==> src/rtl/din_debouncer_pkg.sv <==
// Shared types and constants for the din_debouncer input-conditioning block.
package din_debouncer_pkg;

    typedef enum logic [1:0] {
        S_LOW       = 2'b00,
        S_RISE_WAIT = 2'b01,
        S_HIGH      = 2'b10,
        S_FALL_WAIT = 2'b11
    } state_t;

    localparam int STABLE_CYCLES_MIN = 2;

    // Wait states are exactly the encodings with bit 0 set.
    function automatic logic is_wait_state(input state_t st);
        return st[0];
    endfunction

endpackage

==> src/rtl/sync_2ff.sv <==
// Two-flop synchronizer for an asynchronous single-bit input, reset to 0.
module sync_2ff (
    input  logic clk,
    input  logic reset,
    input  logic d,
    output logic q
);

    logic r_meta;
    logic r_sync;

    // Two-stage capture of the asynchronous input.
    always_ff @(posedge clk or negedge reset) begin
        if (!reset) begin
            r_meta <= 1'b0;
            r_sync <= 1'b0;
        end else begin
            r_meta <= d;
            r_sync <= r_meta;
        end
    end

    assign q = r_sync;

endmodule

==> src/rtl/din_debouncer.sv <==
// Debounces a raw one-bit input into a clean level plus rise/fall strobes.
// Optional input synchronizer enabled by defining DIN_DEBOUNCER_SYNC_EN.
module din_debouncer
    import din_debouncer_pkg::*;
#(
    parameter  int STABLE_CYCLES = 4,
    localparam int CNT_W         = $clog2(STABLE_CYCLES + 1)
) (
    input  logic clk,
    input  logic reset,
    input  logic d_in,
    output logic q,
    output logic not_q,
    output logic rise,
    output logic fall,
    output logic busy
);

    localparam logic [CNT_W-1:0] CNT_ZERO = {CNT_W{1'b0}};
    localparam logic [CNT_W-1:0] CNT_ONE  = CNT_W'(1);
    localparam logic [CNT_W-1:0] CNT_LAST = CNT_W'(STABLE_CYCLES - 1);

    logic             w_s;
    state_t           r_state;
    state_t           w_state_nxt;
    logic [CNT_W-1:0] r_cnt;
    logic [CNT_W-1:0] w_cnt_nxt;
    logic             r_q;
    logic             w_q_nxt;
    logic             r_rise;
    logic             w_rise_nxt;
    logic             r_fall;
    logic             w_fall_nxt;
    logic             r_busy;

`ifdef DIN_DEBOUNCER_SYNC_EN
    sync_2ff u_sync (
        .clk   (clk),
        .reset (reset),
        .d     (d_in),
        .q     (w_s)
    );
`else
    assign w_s = d_in;
`endif

    // State, counter and registered outputs.
    always_ff @(posedge clk or negedge reset) begin
        if (!reset) begin
            r_state <= S_LOW;
            r_cnt   <= CNT_ZERO;
            r_q     <= 1'b0;
            r_rise  <= 1'b0;
            r_fall  <= 1'b0;
            r_busy  <= 1'b0;
        end else begin
            r_state <= w_state_nxt;
            r_cnt   <= w_cnt_nxt;
            r_q     <= w_q_nxt;
            r_rise  <= w_rise_nxt;
            r_fall  <= w_fall_nxt;
            r_busy  <= is_wait_state(w_state_nxt);
        end
    end

    // Next-state: any return to the old level drops the candidate outright.
    always_comb begin
        w_state_nxt = r_state;
        w_cnt_nxt   = CNT_ZERO;
        w_q_nxt     = r_q;
        w_rise_nxt  = 1'b0;
        w_fall_nxt  = 1'b0;
        case (r_state)
            S_LOW: begin
                if (w_s) begin
                    w_state_nxt = S_RISE_WAIT;
                    w_cnt_nxt   = CNT_ONE;
                end else begin
                    w_state_nxt = S_LOW;
                end
            end
            S_RISE_WAIT: begin
                if (!w_s) begin
                    w_state_nxt = S_LOW;
                end else if (r_cnt == CNT_LAST) begin
                    w_state_nxt = S_HIGH;
                    w_q_nxt     = 1'b1;
                    w_rise_nxt  = 1'b1;
                end else begin
                    w_cnt_nxt   = r_cnt + CNT_ONE;
                end
            end
            S_HIGH: begin
                if (!w_s) begin
                    w_state_nxt = S_FALL_WAIT;
                    w_cnt_nxt   = CNT_ONE;
                end else begin
                    w_state_nxt = S_HIGH;
                end
            end
            S_FALL_WAIT: begin
                if (w_s) begin
                    w_state_nxt = S_HIGH;
                end else if (r_cnt == CNT_LAST) begin
                    w_state_nxt = S_LOW;
                    w_q_nxt     = 1'b0;
                    w_fall_nxt  = 1'b1;
                end else begin
                    w_cnt_nxt   = r_cnt + CNT_ONE;
                end
            end
            default: begin
                w_state_nxt = S_LOW;
                w_q_nxt     = 1'b0;
            end
        endcase
    end

    assign q     = r_q;
    assign not_q = ~r_q;
    assign rise  = r_rise;
    assign fall  = r_fall;
    assign busy  = r_busy;

endmodule

==> config.mk <==
export PLATFORM = asap7
export DESIGN_NAME = din_debouncer
export DESIGN_NICKNAME = d
export VERILOG_FILES = /design/src/rtl/din_debouncer_pkg.sv /design/src/rtl/sync_2ff.sv /design/src/rtl/din_debouncer.sv
export SDC_FILE = /design/constraint.sdc
export NUM_CORES = 1
export LEC_CHECK = 0
export BUFFER_PORTS_ARGS = -buffer_cell BUFx2_ASAP7_75t_R
export CORE_AREA = 1 1 5.1 5.3
export CORNER = TC
export DETAILED_ROUTE_END_ITERATION = 7
export DIE_AREA = 0 0 6.1 6.3
export MAX_ROUTING_LAYER = M5
export PLACE_DENSITY = 0.52
export SETUP_SLACK_MARGIN = 40.0
export SLEW_MARGIN = 40
export SYNTH_ARGS = -nofsm -noshare
export SYNTH_HDL_FRONTEND = slang
export SYNTH_HIERARCHICAL = 1
export SYNTH_MINIMUM_KEEP_SIZE = 0
export SYNTH_SLANG_ARGS = --single-unit
==> constraint.sdc <==
# times in ps, capacitances in fF
create_clock -name clk -period 180 [get_ports clk]
set_clock_uncertainty 10 [all_clocks]
set_input_delay 18 -clock clk [delete_from_list [all_inputs] [get_ports clk]]
set_output_delay 18 -clock clk [all_outputs]
set_load 3 [all_outputs]
==> results of run 1 <==
[power breakdown]
group / total, W / internal [W] / switching, W
clock network: 0.0000340 / 0.0000170 / 0.0000170
registers: 0.0000703 / 0.0000592 / 0.0000111
logic: 0.0000980 / 0.0000584 / 0.0000395
total: 0.000202 / 0.000135 / 0.0000675
[per-layer routing]
layer / vias up / global-route usage
M3: 12 / 0.06103
M7: - / -
M5: 0 / 0.02176
M6: 0 / -
M4: 4 / 0.02179
M2: 184 / 0.05274
M1: 153 / -
[cells in the mapped netlist (all sizes together)]
library cell / count
AND3: 2
AO21: 2
OR2: 2
OR3: 1
OR5: 1
TIEHI: 1
DFFASRHQN: 8
AND4: 2
XNOR2: 1
OA211: 1
AND2: 3
XOR2: 1
INV: 8
NOR2: 1
[repair_timing]
item / 4_1_cts / 5_1_grt
cloned: 0 / 0
resized for setup: 8 / 0
endpoints found under the hold margin: 8 / 0
setup buffers: 1 / 0
endpoints found under the setup margin: 13 / 13
pin swaps: 7 / 3
hold buffers: 3 / 0
[final cells by class]
| cell class | instances | area share |
|---|---|---|
| repair buffers | 17 | 0.1823 |
| clock buffers | 3 | 0.02708 |
| inverters | 8 | 0.04693 |
| multi-input cells | 17 | 0.2166 |
| tie cells | 8 | 0.04332 |
| well taps | 30 | 0.1083 |
| flip-flops and latches | 8 | 0.3755 |
[metrics by stage]
step           utilization  cells   power, W  setup WS [ps]  setup TNS [ps]
4_1_cts             0.4924     91  0.0002040         -3.739          -4.552
2_1_floorplan            -     41  0.0001282         -20.83          -26.34
5_1_grt             0.4924     91  0.0002110         -6.783          -22.06
3_3_place_gp        0.4507     84  0.0001588         -6.416          -8.681
3_5_place_dp        0.4507     84  0.0001589         -8.607          -10.93
6_report            0.4924     91  0.0002022         -2.735          -3.207
[sequential cells by signal, summed over array words and instances, names as in the netlist]
signal / count
r_cnt: 3
r_state: 2
fall: 1
q: 1
rise: 1
[worst paths after layout]
kind | from | cells past startpoint | slack [ps] | endpoint
max in group asynchronous | reset | 4 | 132 | r_state[0]
worst max register to register | r_state[0] | 3 | -3 | q
worst min register to register | r_state[1] | 2 | 73 | r_state[1]
worst min-delay path | d_in | 3 | 5 | fall
min in group asynchronous | reset | 4 | 14 | q
worst max-delay path | r_state[0] | 3 | -3 | q
[layout by cell type, fill, tap and decap left out, types with 2 or more instances in the layout]
cell         netlist  final
AO21x1             2      2
BUFx2              0      8
AND3x1             2      2
TIEHIx1            1      8
AND2x2             3      3
AND4x1             2      2
INVx1              8      7
BUFx3              0     11
DFFASRHQNx1        8      8
[cell families after synthesis]
| family | synth area share |
|---|---|
| buf+inv | 0.06761 |
| other cells | 0.008451 |
| compound gates | 0.05634 |
| flops | 0.5859 |
| simple gates | 0.2197 |
| xor+xnor | 0.06197 |
[critical path, delay by kind of cell (launching register included)]
kind	cells	cell delay [ps]
flip-flops	1	60
AND/OR/NAND/NOR	2	69
AO/OA/AOI/OAI	1	38
==> results by group, run 1 <==
Synthesis
  • Yosys cell types: 15
  • Area contributors post-synth: DFFASRHQNx1 (59%), INVx1 (6.8%), AND2x2 (5.1%)
  • Synth top area share: 0.5859
  • #FFs+latches synth: 8
  • Netlist Area Pre-Place: about 5.2 um^2
  • Mapped Cells: 34
  • Post-Syn Area per Cell: ~0.15 um^2
  • Sequential element share of the synthesized area: 0.5859
  • Synth Warn #: 32
  • Cell accounting for the most synthesized area: DFFASRHQNx1

Clock tree
  • Clk root buf: BUFx2
  • Skew-Pair Late Insertion Delay: 37 ps
  • Clock Path Buffers: 2
  • H-Tree Level Count: 1
  • TritonCTS clock tree: done
  • Clk sinks: 8
  • Total CTS buffers: 3
  • Clk slew on worst S/H paths: around 15 ps

Global route
  • Aggregate global routing overflow: 0
  • Total track usage: 0.04138
  • Largest net degree at the start of global routing: 9
  • First-pass GRT wire length: around 140 um
  • Vias in the first global route: 370

Setup path
  • CP max stage delay: between 50 and 60 ps
  • Critical Path Source Type: flip-flop
  • Critical path type: flip-flop to flip-flop
  • CP cell instances: OR2x2 > OR5x1 > OA211x2
  • Critical path endpoint category: flip-flop
  • Crit-path slowest cell: DFFASRHQNx1
  • Critical path peak fanout: 2
  • Crit path DAT: slightly above 200 ps
  • Worst EP required: about 200 ps

Flow run
  • Max_cap viols: 0

STA
  • Relative slew slack: 0.8564
  • Worst hold slack: around 5.2 ps
  • Worst-Margin Slew: roughly 46 ps
  • Unrepaired setup endpoints after global routing: true
  • Final setup fails: 2
  • Final period utilization: 1.015
  • Hold Vio Cnt, Final: 0
  • Final worst slack: -2.735 ps
  • Final worst path period need: about 180 ps
  • Fin. max-slew vios: 0
  • Fmax: around 5.5 GHz

Floorplanning
  • Die X: between 6 and 7 um
  • Cell Rows: 15
  • Die height: approximately 6.3 um
  • Die ar.: 38.43 um^2
  • Starting Density: 0.3156
  • Top Ports: 8
  • Placeable Area: approximately 16 um^2

Route
  • DRT Pass-1 Iters: 2
  • M2 WL: 27 um
  • Vias per std cell: just under 4
  • DR WL M3: 42 um
  • Antenna viol nets, final: 0
  • Drt drc: 0
  • Top Metal Used: M5
  • M4 wire length: roughly 9 um
  • Via count: between 300 and 400
  • Drt first-iter violations: 1
  • Total wire length: about 82 um
  • Routed WL per cell: about 0.9 um

Min path
  • Worst hold path class: primary input to flip-flop

Layout
  • Area Overhead vs Synth: 56.05%
  • Nets: 66
  • Design Area, Final: just over 8 um^2
  • Sequential cell area: 3.033 um^2
  • Ant diodes: 0
  • Share of cells above drive strength 1: 0.4754
  • Multi-input gate area: roughly 1.7 um^2
  • Fillers: 94

Power
  • Max VDD drop: between 3000 and 4000 uV
  • Pwr dens: ~25000 nW/um^2
  • Leak: slightly below 6 nW

Run status
  • Violated checks: setup timing
  • Outcome: finished with violations

Place
  • Dpl hpwl: roughly 67 um
  • Final GP Congestion: just under 0.5
  • Placed cell area: about 7.4 um^2
  • IO Port Bufs: 7
(Power assumes the default switching activity.)
==> run 2, diff against run 1 <==
--- a/config.mk
+++ b/config.mk
@@ -19,3 +19,4 @@
 export SYNTH_HIERARCHICAL = 1
 export SYNTH_MINIMUM_KEEP_SIZE = 0
 export SYNTH_SLANG_ARGS = --single-unit
+export TNS_END_PERCENT = 1
==> run 2 against run 1 <==
Net effect:
- the run still ends with setup timing unresolved
- setup slack lost 0.56 ps
- combinational power grew 0.4%
- sequential share of layout area grew 0.48 points
- global-route usage is essentially flat
- count of clock-buffer cells in the layout is the same
- non-clock buffer count shrank 2
- clock power grew 1%
- fmax shrank 0.30%
- critical path type unchanged
- highest routed layer unchanged
==> results by group, run 2 (synthesis gave the netlist of run 1 again) <==
Route
  • Antenna viol nets, final: 0
  • Vias per std cell: approximately 4.2
  • Via count: between 300 and 400
  • Total wire length: 83 um
  • DRT Pass-1 Iters: 2
  • Routed WL per cell: between 0.9 and 1 um
  • Drt first-iter violations: 3
  • Drt drc: 0

Setup path
  • Critical path endpoint category: flip-flop
  • Worst R2R End: q
  • Worst EP required: roughly 200 ps
  • CP cell instances: OR5x1 > OA211x2
  • Critical path peak fanout: 5
  • Critical Path Source Type: flip-flop
  • Reg2Reg Setup Slack: -3 ps
  • CP max stage delay: 75 ps
  • Crit path DAT: just over 200 ps
  • Crit-path slowest cell: DFFASRHQNx1
  • Critical path type: flip-flop to flip-flop
  • R2r startpoint: r_cnt[1]
  • Worst R2R Path Depth: 2

Min path
  • Worst Hold Path Cells: 3
  • Hold endpoint: fall
  • Worst hold path class: primary input to flip-flop
  • Hold_sp: d_in

Layout
  • Nets: 64
  • Top flop regs: r_cnt: 3 flops, r_state: 2 flops
  • Ant diodes: 0
  • Most frequent cells in the layout: BUFx2 (8), DFFASRHQNx1 (8), TIEHIx1 (8), BUFx3 (8), INVx1 (6)
  • Reg with most FFs: r_cnt
  • Core Util, Final: 0.4862
  • Share of cells above drive strength 1: 0.4746
  • Non-filler cells, final: between 80 and 90
  • Area Overhead vs Synth: 54.08%
  • Largest register FFs: 3
  • Fillers: 89
  • Sequential cell area: between 3 and 4 um^2
  • Multi-input gate area: between 1.5 and 2 um^2

STA
  • Worst-Margin Slew: between 40 and 50 ps
  • Unrepaired setup endpoints after global routing: true
  • Final worst slack: -3.290 ps
  • Fin. max-slew vios: 0
  • Final setup fails: 2
  • Fmax: around 5.5 GHz
  • Final period utilization: 1.018
  • Final worst path period need: roughly 180 ps
  • Relative slew slack: 0.8513
  • Hold Vio Cnt, Final: 0

Global route
  • Vias in the first global route: about 370
  • Total track usage: 0.04166
  • Largest net degree at the start of global routing: 9
  • First-pass GRT wire length: 147 um
  • Aggregate global routing overflow: 0

Run status
  • Outcome: finished with violations
  • Violated checks: setup timing

Clock tree
  • Post-CTS Setup Bufs: 0
  • Skew-Pair Late Insertion Delay: around 37 ps
  • Clk slew on worst S/H paths: ~16 ps
  • TritonCTS clock tree: done
  • Clk root buf: BUFx2
  • Clk sinks: 8
  • H-Tree Level Count: 1
  • Clock Path Buffers: 2
  • Total CTS buffers: 3

Power
  • Pwr dens: roughly 25000 nW/um^2
  • Tot Pwr: between 0.0002 and 0.00025 W
  • Leak: 5.788 nW
  • Max VDD drop: ~5100 uV

Floorplanning
  • Top Ports: 8
  • Starting Density: 0.3156
  • Placeable Area: between 15 and 20 um^2
  • Cell Rows: 15
  • Die height: between 6 and 7 um
  • Die X: a little over 6 um
  • Die ar.: 38.43 um^2

Flow run
  • Max_cap viols: 0

Place
  • Placed Cells: 83
  • Dpl hpwl: 64.80 um
  • IO Port Bufs: 7
  • Final GP Congestion: around 0.50
  • Setup WS pre-CTS: -6.724 ps
[run 2: changes by cell type in the layout (fill, tap and decap cells not counted)]
cell    before  now
BUFx3       11    8
BUFx6f       1    2
INVx1        7    6
INVx2        0    1
[run 2: how the worst max path moves through the flow]
stage / slack [ps] / startpoint / cells past startpoint / to
5_1_grt: -7 / r_state[0] / 4 / rise
3_5_place_dp: -7 / r_cnt[0] / 3 / q
6_report: -3 / r_cnt[1] / 2 / q
3_3_place_gp: -6 / r_cnt[0] / 3 / q
2_1_floorplan: -21 / r_cnt[0] / 3 / q
4_1_cts: -2 / r_cnt[0] / 3 / q
[run 2: where the power goes]
part	internal (W)	switching, W	total [W]
Sequential	0.0000592	0.0000113	0.0000704
Combinational	0.0000583	0.0000401	0.0000984
Clock	0.0000170	0.0000174	0.0000345
[run 2: timing repair]
action                                 4_1_cts  5_1_grt
setup endpoints to repair                   13       13
hold buffers                                 3        0
endpoints found under the hold margin        8        0
pin swaps                                   10        1
gates resized for setup                      8        2
[run 2: critical path, delay by kind of cell, from the launching register on]
family	cells	cell delay, ps
compound gates	1	37
flops	1	75
simple gates	1	54
[run 2: stage by stage]
stage | instance area [um^2] | hold slack (ps) | setup TNS, ps
after CTS | 7.902 | 4.231 | -5.368
after global placement | 7.305 | 8.628 | -8.846
after detailed placement | 7.305 | 8.577 | -9.708
after global routing | 7.975 | 5.746 | -24.89
after floorplan | 5.482 | -13.16 | -26.69
final | 7.975 | 4.268 | -4.705
[run 2: final cells by class]
type / count / area share
tie cells: 8 / 0.04388
flip-flops and latches: 8 / 0.3803
inverters: 8 / 0.04936
well taps: 30 / 0.1097
multi-input cells: 17 / 0.2194
repair buffers: 15 / 0.1700
clock buffers: 3 / 0.02742
[run 2: per-layer routing]
layer,vias to the layer above,track usage,routed length [um]
M3,14,0.05940,38
M7,-,-,0
M6,0,-,0
M1,149,-,-
M2,208,0.05492,31
M4,5,0.02179,8
M5,0,0.02285,4
==> run 3, diff against run 2 <==
--- a/config.mk
+++ b/config.mk
@@ -11,7 +11,7 @@
 export DETAILED_ROUTE_END_ITERATION = 7
 export DIE_AREA = 0 0 6.1 6.3
 export MAX_ROUTING_LAYER = M5
-export PLACE_DENSITY = 0.52
+export PLACE_DENSITY = 0.5
 export SETUP_SLACK_MARGIN = 40.0
 export SLEW_MARGIN = 40
 export SYNTH_ARGS = -nofsm -noshare
==> constraint.sdc (replaced) <==
# times in ps, capacitances in fF
create_clock -name clk -period 220 [get_ports clk]
set_clock_uncertainty 10 [all_clocks]
set_input_delay 22 -clock clk [delete_from_list [all_inputs] [get_ports clk]]
set_output_delay 22 -clock clk [all_outputs]
set_load 3 [all_outputs]
==> run 3 against run 2 <==
Net effect:
- the flow now finishes without violations
- largest power group unchanged
- core utilization shrank 3.0 points
- count of clock-buffer cells in the layout is the same
- largest cell class unchanged
- via count decreased by 0.80%
- flip-flop and latch count unchanged
- sequential power is 16% lower
- worst hold slack better by 3.9 ps
- non-clock buffer count decreased by 3
==> results by group, run 3 (synthesis gave the netlist of run 1 again) <==
Route
  • Vias per std cell: 4.337
  • M4 wire length: around 7 um
  • DRT Pass-1 Iters: 2
  • Via count: roughly 370
  • Drt drc: 0
  • Total wire length: roughly 86 um
  • M2 WL: 34 um
  • DR WL M3: 40 um
  • Routed WL per cell: 1.000 um
  • Antenna viol nets, final: 0
  • Drt first-iter violations: 1

Layout
  • Area Overhead vs Synth: 44.50%
  • Share of cells above drive strength 1: 0.4107
  • Nets: approximately 60
  • Largest register FFs: 3
  • Non-filler cells, final: between 80 and 90
  • Reg with most FFs: r_cnt
  • Ant diodes: 0
  • Most common cell after layout, fill and taps aside: BUFx2
  • Top flop regs: r_cnt: 3 flops, r_state: 2 flops
  • Most frequent cells in the layout: BUFx2 (13), INVx1 (8), DFFASRHQNx1 (8), TIEHIx1 (8), AND2x2 (3)

Clock tree
  • H-Tree Level Count: 1
  • # resized after CTS: 0
  • Total CTS buffers: 3
  • TritonCTS clock tree: done
  • Clk sinks: 8
  • Clk slew on worst S/H paths: 16 ps
  • Clk root buf: BUFx2
  • Clock Path Buffers: 2
  • Skew-Pair Late Insertion Delay: about 38 ps

Floorplanning
  • Placeable Area: between 15 and 20 um^2
  • Die ar.: 38.43 um^2
  • Starting Density: 0.3156
  • Die height: between 6 and 7 um
  • Cell Rows: 15
  • Die X: 6.100 um
  • Top Ports: 8

Setup path
  • Crit path DAT: 214 ps
  • Critical path peak fanout: 3
  • Top delay family on crit path: simple AND/OR/NAND/NOR gates
  • Bufs and invs on worst path: 0
  • CP max stage delay: ~66 ps
  • Critical path type: flip-flop to flip-flop
  • Worst R2R Path Depth: 3
  • Crit path depth: 3
  • Worst EP required: approximately 240 ps
  • Critical Path Source Type: flip-flop
  • Critical path endpoint category: flip-flop
  • Reg2Reg Setup Slack: 28 ps
  • CP cell instances: OR2x2 > OR5x1 > OA211x2
  • Crit-path slowest cell: DFFASRHQNx1

Run status
  • Outcome: completed

STA
  • Hold Vio Cnt, Final: 0
  • Final worst path period need: about 190 ps
  • Relative slew slack: 0.8517
  • Final worst slack: between 20 and 30 ps
  • Unrepaired setup endpoints after global routing: true
  • Final setup fails: 0
  • Fin. max-slew vios: 0
  • Fmax: 5.198 GHz
  • Final period utilization: 0.8745
  • Worst-Margin Slew: between 40 and 50 ps
  • Setup TNS Final: 0 ps

Min path
  • Worst Hold Path Cells: 3
  • Worst hold path class: primary input to flip-flop

Place
  • Dpl hpwl: 66.70 um
  • IO Port Bufs: 7
  • Setup WS pre-CTS: 23.06 ps
  • Final GP Congestion: around 0.49
  • Placed Cells: 79

Global route
  • First-pass GRT wire length: around 150 um
  • Aggregate global routing overflow: 0
  • Total track usage: 0.04268
  • Largest net degree at the start of global routing: 9
  • Vias in the first global route: 374

Power
  • Leak: around 4.6 nW
  • Max VDD drop: 3252 uV
  • Pwr dens: around 20000 nW/um^2

Flow run
  • Max_cap viols: 0
## run 3: changes by cell type in the layout (fill, tap and decap cells not counted)
cell / previous run / this run
INVx2: 1 / 0
INVx1: 6 / 8
INVx3: 1 / 0
BUFx3: 8 / 2
BUFx2: 8 / 13
BUFx6f: 2 / 0
## run 3: path summary, 6_finish.rpt
| kind | start | endpoint |
|---|---|---|
| worst max-delay path | r_state[0] | q |
| worst min-delay path | d_in | fall |
| worst max register to register | r_state[0] | q |
| worst min register to register | r_cnt[2] | r_cnt[2] |
| max in group asynchronous | reset | r_state[1] |
| min in group asynchronous | reset | r_cnt[0] |
## run 3: report_power, final
part / internal (W) / total [W] / switching [W] / leakage (nW)
sequential: 0.0000484 / 0.0000594 / 0.0000110 / 1.23
combinational: 0.0000370 / 0.0000651 / 0.0000281 / 3.19
clock: 0.0000139 / 0.0000285 / 0.0000146 / 0.205
## run 3: layer usage
layer / track usage / vias to the layer above / share of wire
M5: 0.02503 / 0 / 0.047
M7: - / - / 0
M4: 0.01835 / 7 / 0.081
M1: - / 143 / -
M6: - / 0 / 0
M3: 0.06184 / 19 / 0.47
M2: 0.05711 / 204 / 0.40
## run 3: metrics by stage
stage / total power, W / hold WS (ps) / cell area, um^2 / util
after global placement: 0.0001195 / 12.38 / 6.955 / 0.4240
after global routing: 0.0001590 / 10.40 / 7.480 / 0.4560
after floorplan: 0.0001050 / -9.163 / 5.482 / -
final: 0.0001531 / 8.191 / 7.480 / 0.4560
after detailed placement: 0.0001204 / 12.48 / 6.955 / 0.4240
after CTS: 0.0001535 / 0.2454 / 7.407 / 0.4516
## run 3: layout make-up
type	instances	area, um^2
timing repair buffer	12	0.9040
clock buffer	3	0.2187
sequential	8	3.033
multi-input combinational	17	1.750
tap	30	0.8748
fill	99	8.923
tie	8	0.3499
inverter	8	0.3499
## run 3: worst min-delay path: cells and delay by family
family / cells / cell delay [ps]
buffers and inverters: 2 / 25
and+or+nand+nor: 1 / 23
## run 3: repair_timing
| item | CTS | global route |
|---|---|---|
| pin swaps | 2 | 1 |
| hold buffers | 2 | 1 |
| endpoints found under the setup margin | 5 | 6 |
| hold endpoints to repair | 8 | 2 |
| setup buffers | 1 | 0 |
